==> src/rtl/llr_out_buffer.sv <==
// Saturating LLR collector with a two-frame ping-pong buffer, streamed out one LLR per cycle.
// Decouples the detector's fixed beat cadence from decoder back-pressure.
module llr_out_buffer #(
    parameter int IN_W  = 9,
    parameter int OUT_W = 8,
    parameter int NSYM  = 8,
    parameter int NBIT  = 3
) (
    input  logic             clk,
    input  logic             rstn,
    input  logic             in_valid,
    input  logic [2:0]       in_sym,
    input  logic [IN_W-1:0]  in_b1,
    input  logic [IN_W-1:0]  in_b2,
    input  logic [IN_W-1:0]  in_b3,
    output logic             out_valid,
    input  logic             out_ready,
    output logic [OUT_W-1:0] out_llr,
    output logic [4:0]       out_idx,
    output logic             out_last,
    output logic             frame_drop,
    output logic             seq_err,
    output logic             ovf_sticky
);

    localparam int         NLLR     = NSYM * NBIT;
    localparam logic [4:0] LAST_IDX = 5'(NLLR - 1);
    localparam logic [2:0] LAST_SYM = 3'(NSYM - 1);

    typedef enum logic [1:0] {W_IDLE, W_FILL, W_DROP} wstate_e;

    wstate_e                            state_q;
    logic [2:0]                         exp_sym_q;
    logic                               wr_bank_q, rd_bank_q;
    logic [1:0]                         full_q, full_d;
    logic [4:0]                         rd_idx_q, rd_idx_d;
    logic [1:0][NLLR-1:0][OUT_W-1:0]    bank_q;
    logic                               frame_drop_q, seq_err_q, ovf_q;

    logic [NBIT-1:0][IN_W-1:0] beat;
    logic [4:0]                wr_base;
    logic                      in_seq, write_beat, wr_done, rd_fire, rd_release;

    // Keep the low OUT_W bits when the dropped upper bits are pure sign extension.
    function automatic logic [OUT_W-1:0] sat(input logic [IN_W-1:0] v);
        logic [IN_W-OUT_W:0] hi;
        hi = v[IN_W-1:OUT_W-1];
        if ((&hi) || !(|hi))
            return v[OUT_W-1:0];
        return v[IN_W-1] ? {1'b1, {(OUT_W-1){1'b0}}} : {1'b0, {(OUT_W-1){1'b1}}};
    endfunction

    assign beat    = {in_b3, in_b2, in_b1};
    assign wr_base = 5'(in_sym) * 5'(NBIT);

    // A sym-0 beat opens a frame whenever the target bank is free; mid-fill the bank is never full.
    assign in_seq     = (state_q == W_FILL) && (in_sym == exp_sym_q);
    assign write_beat = in_valid && (in_seq || ((in_sym == 3'd0) && !full_q[wr_bank_q]));
    assign wr_done    = in_valid && in_seq && (in_sym == LAST_SYM);

    assign rd_fire    = full_q[rd_bank_q] && out_ready;
    assign rd_release = rd_fire && (rd_idx_q == LAST_IDX);

    always_comb begin
        full_d   = full_q;
        rd_idx_d = rd_idx_q;
        if (rd_fire)
            rd_idx_d = rd_release ? 5'd0 : rd_idx_q + 5'd1;
        if (rd_release)
            full_d[rd_bank_q] = 1'b0;
        if (wr_done)
            full_d[wr_bank_q] = 1'b1;
    end

    always_ff @(posedge clk or negedge rstn) begin
        if (!rstn) begin
            full_q    <= '0;
            rd_idx_q  <= '0;
            rd_bank_q <= 1'b0;
        end else begin
            full_q   <= full_d;
            rd_idx_q <= rd_idx_d;
            if (rd_release)
                rd_bank_q <= ~rd_bank_q;
        end
    end

    always_ff @(posedge clk or negedge rstn) begin
        if (!rstn) begin
            state_q      <= W_IDLE;
            exp_sym_q    <= '0;
            wr_bank_q    <= 1'b0;
            bank_q       <= '0;
            frame_drop_q <= 1'b0;
            seq_err_q    <= 1'b0;
            ovf_q        <= 1'b0;
        end else begin
            frame_drop_q <= 1'b0;
            seq_err_q    <= 1'b0;
            if (write_beat)
                for (int k = 0; k < NBIT; k++)
                    bank_q[wr_bank_q][wr_base + 5'(k)] <= sat(beat[k]);
            if (in_valid) begin
                case (state_q)
                    W_IDLE, W_DROP: begin
                        if (in_sym == 3'd0) begin
                            if (state_q == W_DROP)
                                seq_err_q <= 1'b1;
                            if (full_q[wr_bank_q]) begin
                                frame_drop_q <= 1'b1;
                                ovf_q        <= 1'b1;
                                state_q      <= W_DROP;
                            end else begin
                                exp_sym_q <= 3'd1;
                                state_q   <= W_FILL;
                            end
                        end else if (state_q == W_DROP) begin
                            if (in_sym == LAST_SYM)
                                state_q <= W_IDLE;
                        end else begin
                            seq_err_q <= 1'b1;
                        end
                    end
                    W_FILL: begin
                        if (in_seq) begin
                            exp_sym_q <= exp_sym_q + 3'd1;
                            if (in_sym == LAST_SYM) begin
                                wr_bank_q <= ~wr_bank_q;
                                state_q   <= W_IDLE;
                            end
                        end else begin
                            seq_err_q <= 1'b1;
                            if (in_sym == 3'd0)
                                exp_sym_q <= 3'd1;
                            else
                                state_q <= W_IDLE;
                        end
                    end
                    default: state_q <= W_IDLE;
                endcase
            end
        end
    end

    assign out_valid  = full_q[rd_bank_q];
    assign out_llr    = bank_q[rd_bank_q][rd_idx_q];
    assign out_idx    = rd_idx_q;
    assign out_last   = (rd_idx_q == LAST_IDX);
    assign frame_drop = frame_drop_q;
    assign seq_err    = seq_err_q;
    assign ovf_sticky = ovf_q;

endmodule

==> config.mk <==
export PLATFORM = asap7
export DESIGN_NAME = llr_out_buffer
export DESIGN_NICKNAME = d
export VERILOG_FILES = /design/src/rtl/llr_out_buffer.sv
export SDC_FILE = /design/constraint.sdc
export NUM_CORES = 1
export LEC_CHECK = 0
export ABC_AREA = 1
export BUFFER_PORTS_ARGS = -buffer_cell BUFx2_ASAP7_75t_R
export CAP_MARGIN = 40
export CORE_MARGIN = 1.5
export CORE_UTILIZATION = 30
export CORNER = BC
export CTS_BUF_LIST = BUFx16f_ASAP7_75t_R
export CTS_CLUSTER_DIAMETER = 5
export CTS_CLUSTER_SIZE = 30
export DETAILED_ROUTE_END_ITERATION = 12
export RECOVER_POWER = 100
export SETUP_SLACK_MARGIN = 2.0
export SLEW_MARGIN = 10
export SYNTH_ARGS = -nofsm -noshare
export SYNTH_HDL_FRONTEND = slang
export SYNTH_SLANG_ARGS = --single-unit
==> constraint.sdc <==
# times in ps, capacitances in fF
create_clock -name clk -period 280 [get_ports clk]
set_clock_uncertainty 10 [all_clocks]
set_input_delay 28 -clock clk [delete_from_list [all_inputs] [get_ports clk]]
set_output_delay 28 -clock clk [all_outputs]
set_load 0.5 [all_outputs]
-- Word-level counts from Yosys, hierarchy flattened
Index checks and enable logic that the tools add are counted.
- flip-flop bits (word level): 401
- input bits: 34
- output and inout bits: 18
- word-level logic and storage cells: 192
- $add $sub $neg: 4
- multipliers: 1
- $lt $le $gt $ge: 11
- eq/ne operators: 10
- multiplexer cells: 70
- bitwise gates (word level): 5
- reductions and logical operators: 34
- operator list (cell ; number):
    $bwmux 384 ; 3
    $mux 192 ; 5
    $demux 192 s1 ; 3
    $mux 8 ; 16
    $demux 8 s5 ; 3
    $bmux 8 s5 ; 1
    $lt 5x6->1 const B ; 4
    $mux 1 ; 21
    $mux 2 ; 8
    $ge 5x1->1 const B ; 3
    $logic_and 1x1->1 ; 12
    $mux 3 ; 4
    $add 5x1->5 const B ; 2
    $reduce_and 4->1 ; 2
    $reduce_or 2->1 ; 4
    $ne 3x3->1 const B ; 2
    $pmux 3 s2 ; 1
    $reduce_and 2->1 ; 3
    $add 5x2->5 const B ; 1
    $eq 5x5->1 const B ; 1
    $mul 3x2->5 const B ; 1
    $mux 5 ; 1
    $reduce_and 5->1 ; 1
    $logic_not 1->1 ; 4
    21 further kinds ; 29

-- Depth between registers and ports, before layout
Gate-level depths: netlist of run 1.
- word-level depth: 12
- depth in mapped cells: 12
- depth with buffers taken out: 9

-- Least setup slack after synthesis of run 1
Ideal clock, no wire load.
- path type: register to register
- start point: reg state_q[1]
- end point: reg bank_q[169] in the netlist's numbering
- setup time: 15.0 ps
- data arrival time: 214.5 ps
- data required time: 255.0 ps
- setup slack: 40.5 ps
- stages on the path, launching flop included: 10
- buffers on the path: 1
- period minus slack after synthesis: 239.5 ps
- path through: DFFASRHQNx1 > INVx2 > NOR2x1 > AND3x2 > NAND2x2 > NOR2x1 > NAND2x1 > BUFx3 > NAND2x1 > NAND2x1
- cells in the longest elaborated chain, start to end: 4
- ends and longest elaborated chain (item ; line ; text):
    start: declaration ; 32 ; wstate_e state_q;
    start signal: assignment ; 90 ; state_q <= W_IDLE;
    start signal: assignment ; 112 ; state_q <= W_DROP;
    start signal: assignment ; 115 ; state_q <= W_FILL;
    $eq 2x1->1 ; 57 ; assign in_seq = (state_q == W_FILL) && (in_sym == exp_sym_q);
    $logic_and 1x1->1 ; 57 ;
    $logic_or 1x1->1 ; 58 ; assign write_beat = in_valid && (in_seq || ((in_sym == 3'd0) && !full_q[wr_bank_q]));
    $logic_and 1x1->1 ; 58 ;
    end signal: indexed assignment ; 102 ; bank_q[wr_bank_q][wr_base + 5'(k)] <= sat(beat[k]);
    end: declaration ; 37 ; logic [1:0][NLLR-1:0][OUT_W-1:0] bank_q;
No other way between the ends.
A chain may end at the register's enable or synchronous reset.

-- Worst setup path after layout of run 1
- start point: reg rd_bank_q
- end point: out out_llr[1]
- cells in the longest elaborated chain, start to end: 4
- ends and longest elaborated chain (item ; line ; text):
    start: declaration ; 34 ; logic wr_bank_q, rd_bank_q;
    start signal: assignment ; 84 ; rd_bank_q <= ~rd_bank_q;
    $mux 192 (implied by the code) (2 in a row) ; 146 ; assign out_llr = bank_q[rd_bank_q][rd_idx_q];
    $bmux 8 s5 ; 146 ;
    $mux 8 (implied by the code) ; 146 ;
    end: declaration ; 18 ; output logic [OUT_W-1:0] out_llr,
No other way between the ends. The select of a mux whose other input is x is not followed.

==> impl_metrics.csv, run 1 <==
group,metric,value,unit
status,status,"complete, but fails checks",
status,violations,"negative setup slack",
floorplan,fp-row-count,128,
layout,drive_above_1_share,21.02,%
routing,vias_per_cell,7.526,
logic_synthesis,synth_seq_cells,401,
logic_synthesis,synth_warnings,1,
routing,dr_wl_m3,4775,um
setup_path,cp-end-kind,"output port",
routing,via_count,25362,
power,pwr-share-clk,36.7,%
logic_synthesis,synthDistinctLibCells,35,
timing,relSlewSlack,11.64,%
setup_path,path_common_cell,"NOR2x1",
setup_path,cp.arrival,293,ps
grt,grt_max_degree,72,
setup_path,cp_max_fo,30,
power,power_density,20410,mW/mm2
clock_network,cts_tree,"built",
logic_synthesis,syn_area,363.4,um2
logic_synthesis,synthArstFlopShare,100.0,%
routing,drtIter0Drc,448,
logic_synthesis,synthFlopType,"DFFASRHQNx1",
routing,drt_wl_total,9869,um
setup_path,cp_cell_sequence,"BUFx6f, BUFx10, AND2x2, NOR2x1, AOI21x1, NAND2x1, NOR2x1, NOR2x1, OAI21x1, NAND2x1, BUFx2",
timing,drv_slew,0,
setup_path,slowest_delay,50,ps
layout,syn2layout_area_growth,17.22,%
logic_synthesis,avgSynthCellArea,0.1475,um2
place,dp_hpwl,6771,um
power,peakVddDrop,8548,uV
power,swShare,38.50,%
timing,rsz0062_at_grt,"true",
logic_synthesis,seq_area_frac_synth,41.83,%
clock_network,root_buffer,"BUFx16f",
routing,wl_per_cell,2.928,um
power,switchingPower,3347,uW
logic_synthesis,netlist_instances,2463,
setup_path,critical_path_class,"reg2out",
power,p_int,5348,uW
layout,diodes,0,
timing,timing.final.hold_violations,0,
job,maxCapViolations,0,
power,sequentialPowerShare,28.2,%
power,leakage,0.2361,uW
clock_network,clock-sinks,401,
routing,antenna_left,0,
floorplan,core,0.001202,mm2
timing,tightest_slew,282.8,ps
grt,gr-usage-all-layers,8.043,%
place,place_congestion,0.5702,
floorplan,die-area,0.001429,mm2
worst_hold_path,holdPathStages,4,
power,p_total,8695,uW
floorplan,initial_core_util,30.23,%
timing,layout_min_cycle_time,331.5,ps
routing,wl_m2,3889,um
setup_path,reg2reg_depth,10,
grt,grt_pass1_vias,22066,
routing,remaining_drc_errors,0,
clock_network,cts_htree_levels,2,
routing,first_pass_iters,6,
place,port-buffer-count,51,
timing,finalCritPeriodShare,118.4,%
place,place_ws,16.08,ps
timing,setup_viol,8,
layout,layout_commonest_cell,"OAI21x1",
layout,fillers,5551,
routing,route.m4.wl,1053,um
setup_path,start_kind,"flip-flop",
clock_network,worst_skew_pair.late_latency,67,ps
power,combPwrFrac,35.1,%
timing,fin_ws,-51.46,ps
grt,grt_pass1_wl,14170,um
setup_path,cp_slowest_cell,"DFFASRHQNx1",
layout,multi_input_area,181.3,um2
clock_network,clock_path_buffers,3,
floorplan,die_y,37.80,um
worst_hold_path,hold_path_class,"in2reg",
floorplan,die_w,37.80,um
setup_path,worstPathRequired,242,ps
layout,mostFrequentLayoutCells,"458 x OAI21x1, 401 x DFFASRHQNx1, 401 x TIEHIx1",
clock_network,cts_buffers,57,
floorplan,io_pins,52,
clock_network,clk_pin_slew_worst_paths,10,ps
layout,regArea,152.0,um2
layout,nets,3038,
timing,fmax,3017,MHz
grt,grt-ovfl-total,0,
[flip-flops by register name, summed over array words and instances, names as in the netlist, 2 cells and up]
register and flops:
state_q 2, full_q 2, exp_sym_q 3, bank_q 384, out_idx 5
[synth_stat cells (6+ instances only)]
cell type	n	area, um2
NAND2x1	356	31.14
NOR2x1	89	7.786
OA21x2	66	6.736
BUFx3	46	4.024
INVx1	216	9.448
AOI211x1	39	6.823
OR4x1	48	4.899
BUFx4f	27	3.149
DFFASRHQNx1	401	152.0
NAND3x1	177	28.39
AND2x4	9	1.312
BUFx2	119	8.675
AND2x2	94	8.223
AND3x1	15	1.312
XOR2x2	6	0.9623
BUFx12f	10	2.624
NAND3x2	20	5.832
BUFx5	6	0.6998
AO21x1	114	9.973
AOI21x1	94	10.96
INVx2	26	1.516
OAI21x1	458	53.42
[path summary, 6_finish.rpt]
| check | slack (ps) | end | from |
|---|---|---|---|
| min reg2reg | 27 | bank_q[222] | bank_q[222] |
| max reg2reg | 0.4 | bank_q[82] | exp_sym_q[2] |
| min | 9 | bank_q[70] | in_b3[6] |
| max | -51 | out_llr[1] | rd_bank_q |
| max in group asynchronous | 92 | bank_q[126] | rstn |
| min in group asynchronous | 14 | bank_q[272] | rstn |
[worst max-delay path: cells and delay by family (launching register included)]
kind	cells	cell delay, ps
AO/OA/AOI/OAI	2	20
AND/OR/NAND/NOR	6	81
buffers and inverters	3	64
flip-flops	1	50
[routing by layer]
metal  part of all wire [%]  global-route usage, %  vias to the layer above
M1                        -                      -                     8781
M2                       39                  20.28                    14840
M3                       48                  15.99                     1586
M4                       11                  1.869                      155
M5                      1.5                  1.050                        0
M6                        0                      0                        0
M7                        0                      0                        -
[final cells by class]
cell class | instances | share of cell area (%)
multi-input cells | 1606 | 42.58
flip-flops and latches | 401 | 35.69
repair buffers | 295 | 7.233
clock buffers | 57 | 4.293
tie cells | 401 | 4.118
inverters | 242 | 2.584
well taps | 321 | 2.198
clock inverters | 47 | 1.308
[power groups by stage]
stage	registers [uW]	clock network (uW)	logic [uW]
floorplan	2440	0	2370
global placement	2480	0	2980
detailed placement	2490	0	2990
CTS	2450	3200	3030
global route	2470	3290	3190
finish	2450	3190	3050
[cells by family (layout without fill, tap and decap cells)]
| kind of cell | count (synthesis) | in the layout | share of synthesized area (%) |
|---|---|---|---|
| other | 1 | 401 | 0.01204 |
| buffers and inverters | 456 | 641 | 8.523 |
| AOI/OAI and AO/OA | 781 | 781 | 24.57 |
| and+or+nand+nor | 816 | 817 | 24.70 |
| DFF | 401 | 401 | 41.83 |
| xor gates and xnor gates | 8 | 8 | 0.3611 |
[through the flow]
stage	utilization [%]	std cells	hold slack (ps)	area (um2)	TNS (ps)
after detailed placement	32.75	3192	26.00	393.7	0
after CTS	35.10	3347	0.03901	421.8	-422.0
final	35.44	3370	8.560	425.9	-375.9
after global routing	35.44	3370	5.690	425.9	-868.2
after global placement	32.75	3192	26.13	393.7	0
after floorplan	-	2863	1.097	380.9	0
[timing repair]
| item | CTS | global route |
|---|---|---|
| gates cloned | 0 | 8 |
| setup buffers | 2 | 16 |
| hold endpoints to repair | 566 | 0 |
| gates resized for setup | 7 | 29 |
| endpoints found under the setup margin | 8 | 104 |
| pin swaps | 0 | 24 |
| hold buffers | 49 | 0 |
No activity file was read; power rests on OpenSTA's default activity.
==> run 2: changes to the inputs <==
- CORE_UTILIZATION: 30 -> 63
- PLACE_DENSITY: default -> 0.82
==> run 2 against run 1 <==
  * The run still ends with negative setup slack unresolved
  * Cell area down 0.30%
  * Critical path depth unchanged
  * Non-clock buffer count down 17
  * Register-to-register slack about the same
  * Utilization up 39 points
  * Routed wire length down 3.3%
  * Fmax up 1.7%
  * Sequential power about the same
  * Final cell count down 4.5%
  * Via count up 3.5%
  * Combinational power about the same
  * Clock power about the same
  * Critical endpoint is now out_llr[4]
==> impl_metrics.csv, run 2 (synthesized netlist as in run 1, its figures left out) <==
group,metric,value,unit
status,status,"complete, but fails checks",
status,violations,"negative setup slack",
routing,wl_m2,2608,um
power,peakVddDrop,9396,uV
routing,via_count,26259,
clock_network,clk_pin_slew_worst_paths,10,ps
place,place_ws,14.44,ps
place,dp_hpwl,6086,um
routing,drtIter0Drc,619,
timing,setup_viol,8,
routing,maxUsedRoutingLayer,"M5",
clock_network,cts_buffers,58,
clock_network,root_buffer,"BUFx16f",
place,port-buffer-count,51,
layout,layout_commonest_cell,"OAI21x1",
routing,first_pass_iters,4,
routing,wl_per_cell,2.965,um
setup_path,cp.arrival,288,ps
timing,finalCritPeriodShare,116.4,%
floorplan,fp-row-count,88,
grt,grt_max_degree,71,
floorplan,initial_core_util,63.78,%
clock_network,clock_path_buffers,3,
timing,tightest_slew,253.8,ps
floorplan,io_pins,52,
layout,largest-register,"bank_q",
layout,fin_area,424.6,um2
layout,diodes,0,
floorplan,die-area,729.8,um2
timing,timing.final.hold_violations,0,
layout,mostFrequentLayoutCells,"458 x OAI21x1, 401 x DFFASRHQNx1, 401 x TIEHIx1",
layout,fillers,2442,
place,dpl-instance-area,385.9,um2
timing,relSlewSlack,20.69,%
layout,drive_above_1_share,21.16,%
setup_path,worstPathRequired,242,ps
place,place_congestion,0.5997,
worst_hold_path,hold_path_class,"in2reg",
layout,regArea,152.0,um2
routing,vias_per_cell,8.158,
floorplan,core,569.7,um2
timing,fin_ws,-45.95,ps
routing,remaining_drc_errors,0,
grt,grt_pass1_wl,13860,um
routing,route.m4.wl,1639,um
timing,rsz0062_at_grt,"true",
setup_path,cp-end-kind,"output port",
timing,drv_slew,0,
clock_network,clock-sinks,401,
clock_network,worst_skew_pair.late_latency,68,ps
grt,grt-ovfl-total,0,
floorplan,die_y,27.02,um
power,power_density,20510,mW/mm2
power,leakage,0.2441,uW
timing,fin_tns_setup,-331.3,ps
clock_network,cts_tree,"built",
layout,largest_reg_flops,384,
grt,grt_pass1_vias,23197,
layout,nets,3029,
setup_path,start_kind,"flip-flop",
job,maxCapViolations,0,
routing,antenna_left,0,
clock_network,cts_htree_levels,2,
layout,syn2layout_area_growth,16.86,%
setup_path,critical_path_class,"reg2out",
grt,gr-usage-all-layers,15.14,%
timing,fmax,3068,MHz
timing,layout_min_cycle_time,326.0,ps
routing,dr_wl_m3,4965,um
floorplan,die_w,27.02,um
routing,drt_wl_total,9544,um
setup_path,cp_max_fo,8,
layout,multi_input_area,183.2,um2
==> run 2: cell types whose count changed in the layout (fill, tap and decap cells not counted), moves of 5 or more <==
| cell | before | now |
|---|---|---|
| BUFx12f | 6 | 20 |
| BUFx6f | 40 | 23 |
| BUFx4f | 5 | 13 |
| BUFx16f | 62 | 67 |
| AND2x4 | 10 | 15 |
| BUFx3 | 124 | 101 |
| INVx5 | 14 | 6 |
| BUFx2 | 108 | 99 |
| INVx4 | 4 | 12 |
==> run 2: final cells by class <==
type / count / area share (%)
tie: 401 / 4.131
tap: 176 / 1.209
multi-input combinational: 1613 / 43.14
timing repair buffer: 278 / 7.609
sequential: 401 / 35.80
inverter: 242 / 2.613
clock inverter: 50 / 1.119
clock buffer: 58 / 4.381
==> run 2: repair_timing <==
action                                  in CTS  in global routing
gates cloned                                10                 21
hold buffers                                42                  0
endpoints found under the setup margin       8                141
setup buffers                               21                  5
resized for setup                           65                 40
pin swaps                                   28                 26
endpoints found under the hold margin      238                  0
==> run 2: worst paths after layout <==
path / startpoint / to / slack (ps) / cells past startpoint
max in group asynchronous: rstn / bank_q[98] / 103 / 6
worst max register to register: state_q[1] / bank_q[223] / 1 / 9
min in group asynchronous: rstn / bank_q[162] / 41 / 5
worst min-delay path: in_b3[3] / bank_q[67] / 5 / 5
worst max-delay path: rd_bank_q / out_llr[4] / -46 / 11
worst min register to register: bank_q[285] / bank_q[285] / 27 / 1
==> run 2: report_power, final <==
group / switching [uW] / leakage (uW) / internal (uW) / total, uW
combinational: 1860 / 0.176 / 1200 / 3060
clock: 1220 / 0.0219 / 1980 / 3200
sequential: 267 / 0.0463 / 2190 / 2450
total: 3340 / 0.244 / 5370 / 8710
==> run 2: stage by stage <==
stage                     hold slack (ps)  utilization (%)  cells  power, uW
after detailed placement            27.25            67.74   3011       5380
after global placement              26.93            67.74   3011       5339
after CTS                          0.2621            73.57   3192       8619
final                               5.469            74.54   3219       8710
after global routing                3.334            74.54   3219       8900
after floorplan                     1.097                -   2863       4802
==> run 2: critical path, stage by stage, from the launching register on <==
cell and delay (ps):
DFFASRHQNx1 42, BUFx6f 20, BUFx12f 15, BUFx12f 20, BUFx3 13, AND2x2 14, AOI211x1 12, OAI21x1 14
NAND2x1 16, AOI22x1 12, OAI21x1 14, BUFx3 15
==> run 2: metal layers <==
metal,vias to the layer above,global-route usage (%)
M7,-,0
M3,2685,32.33
M6,0,0
M2,14522,33.39
M5,0,3.872
M4,278,4.351
M1,8774,-
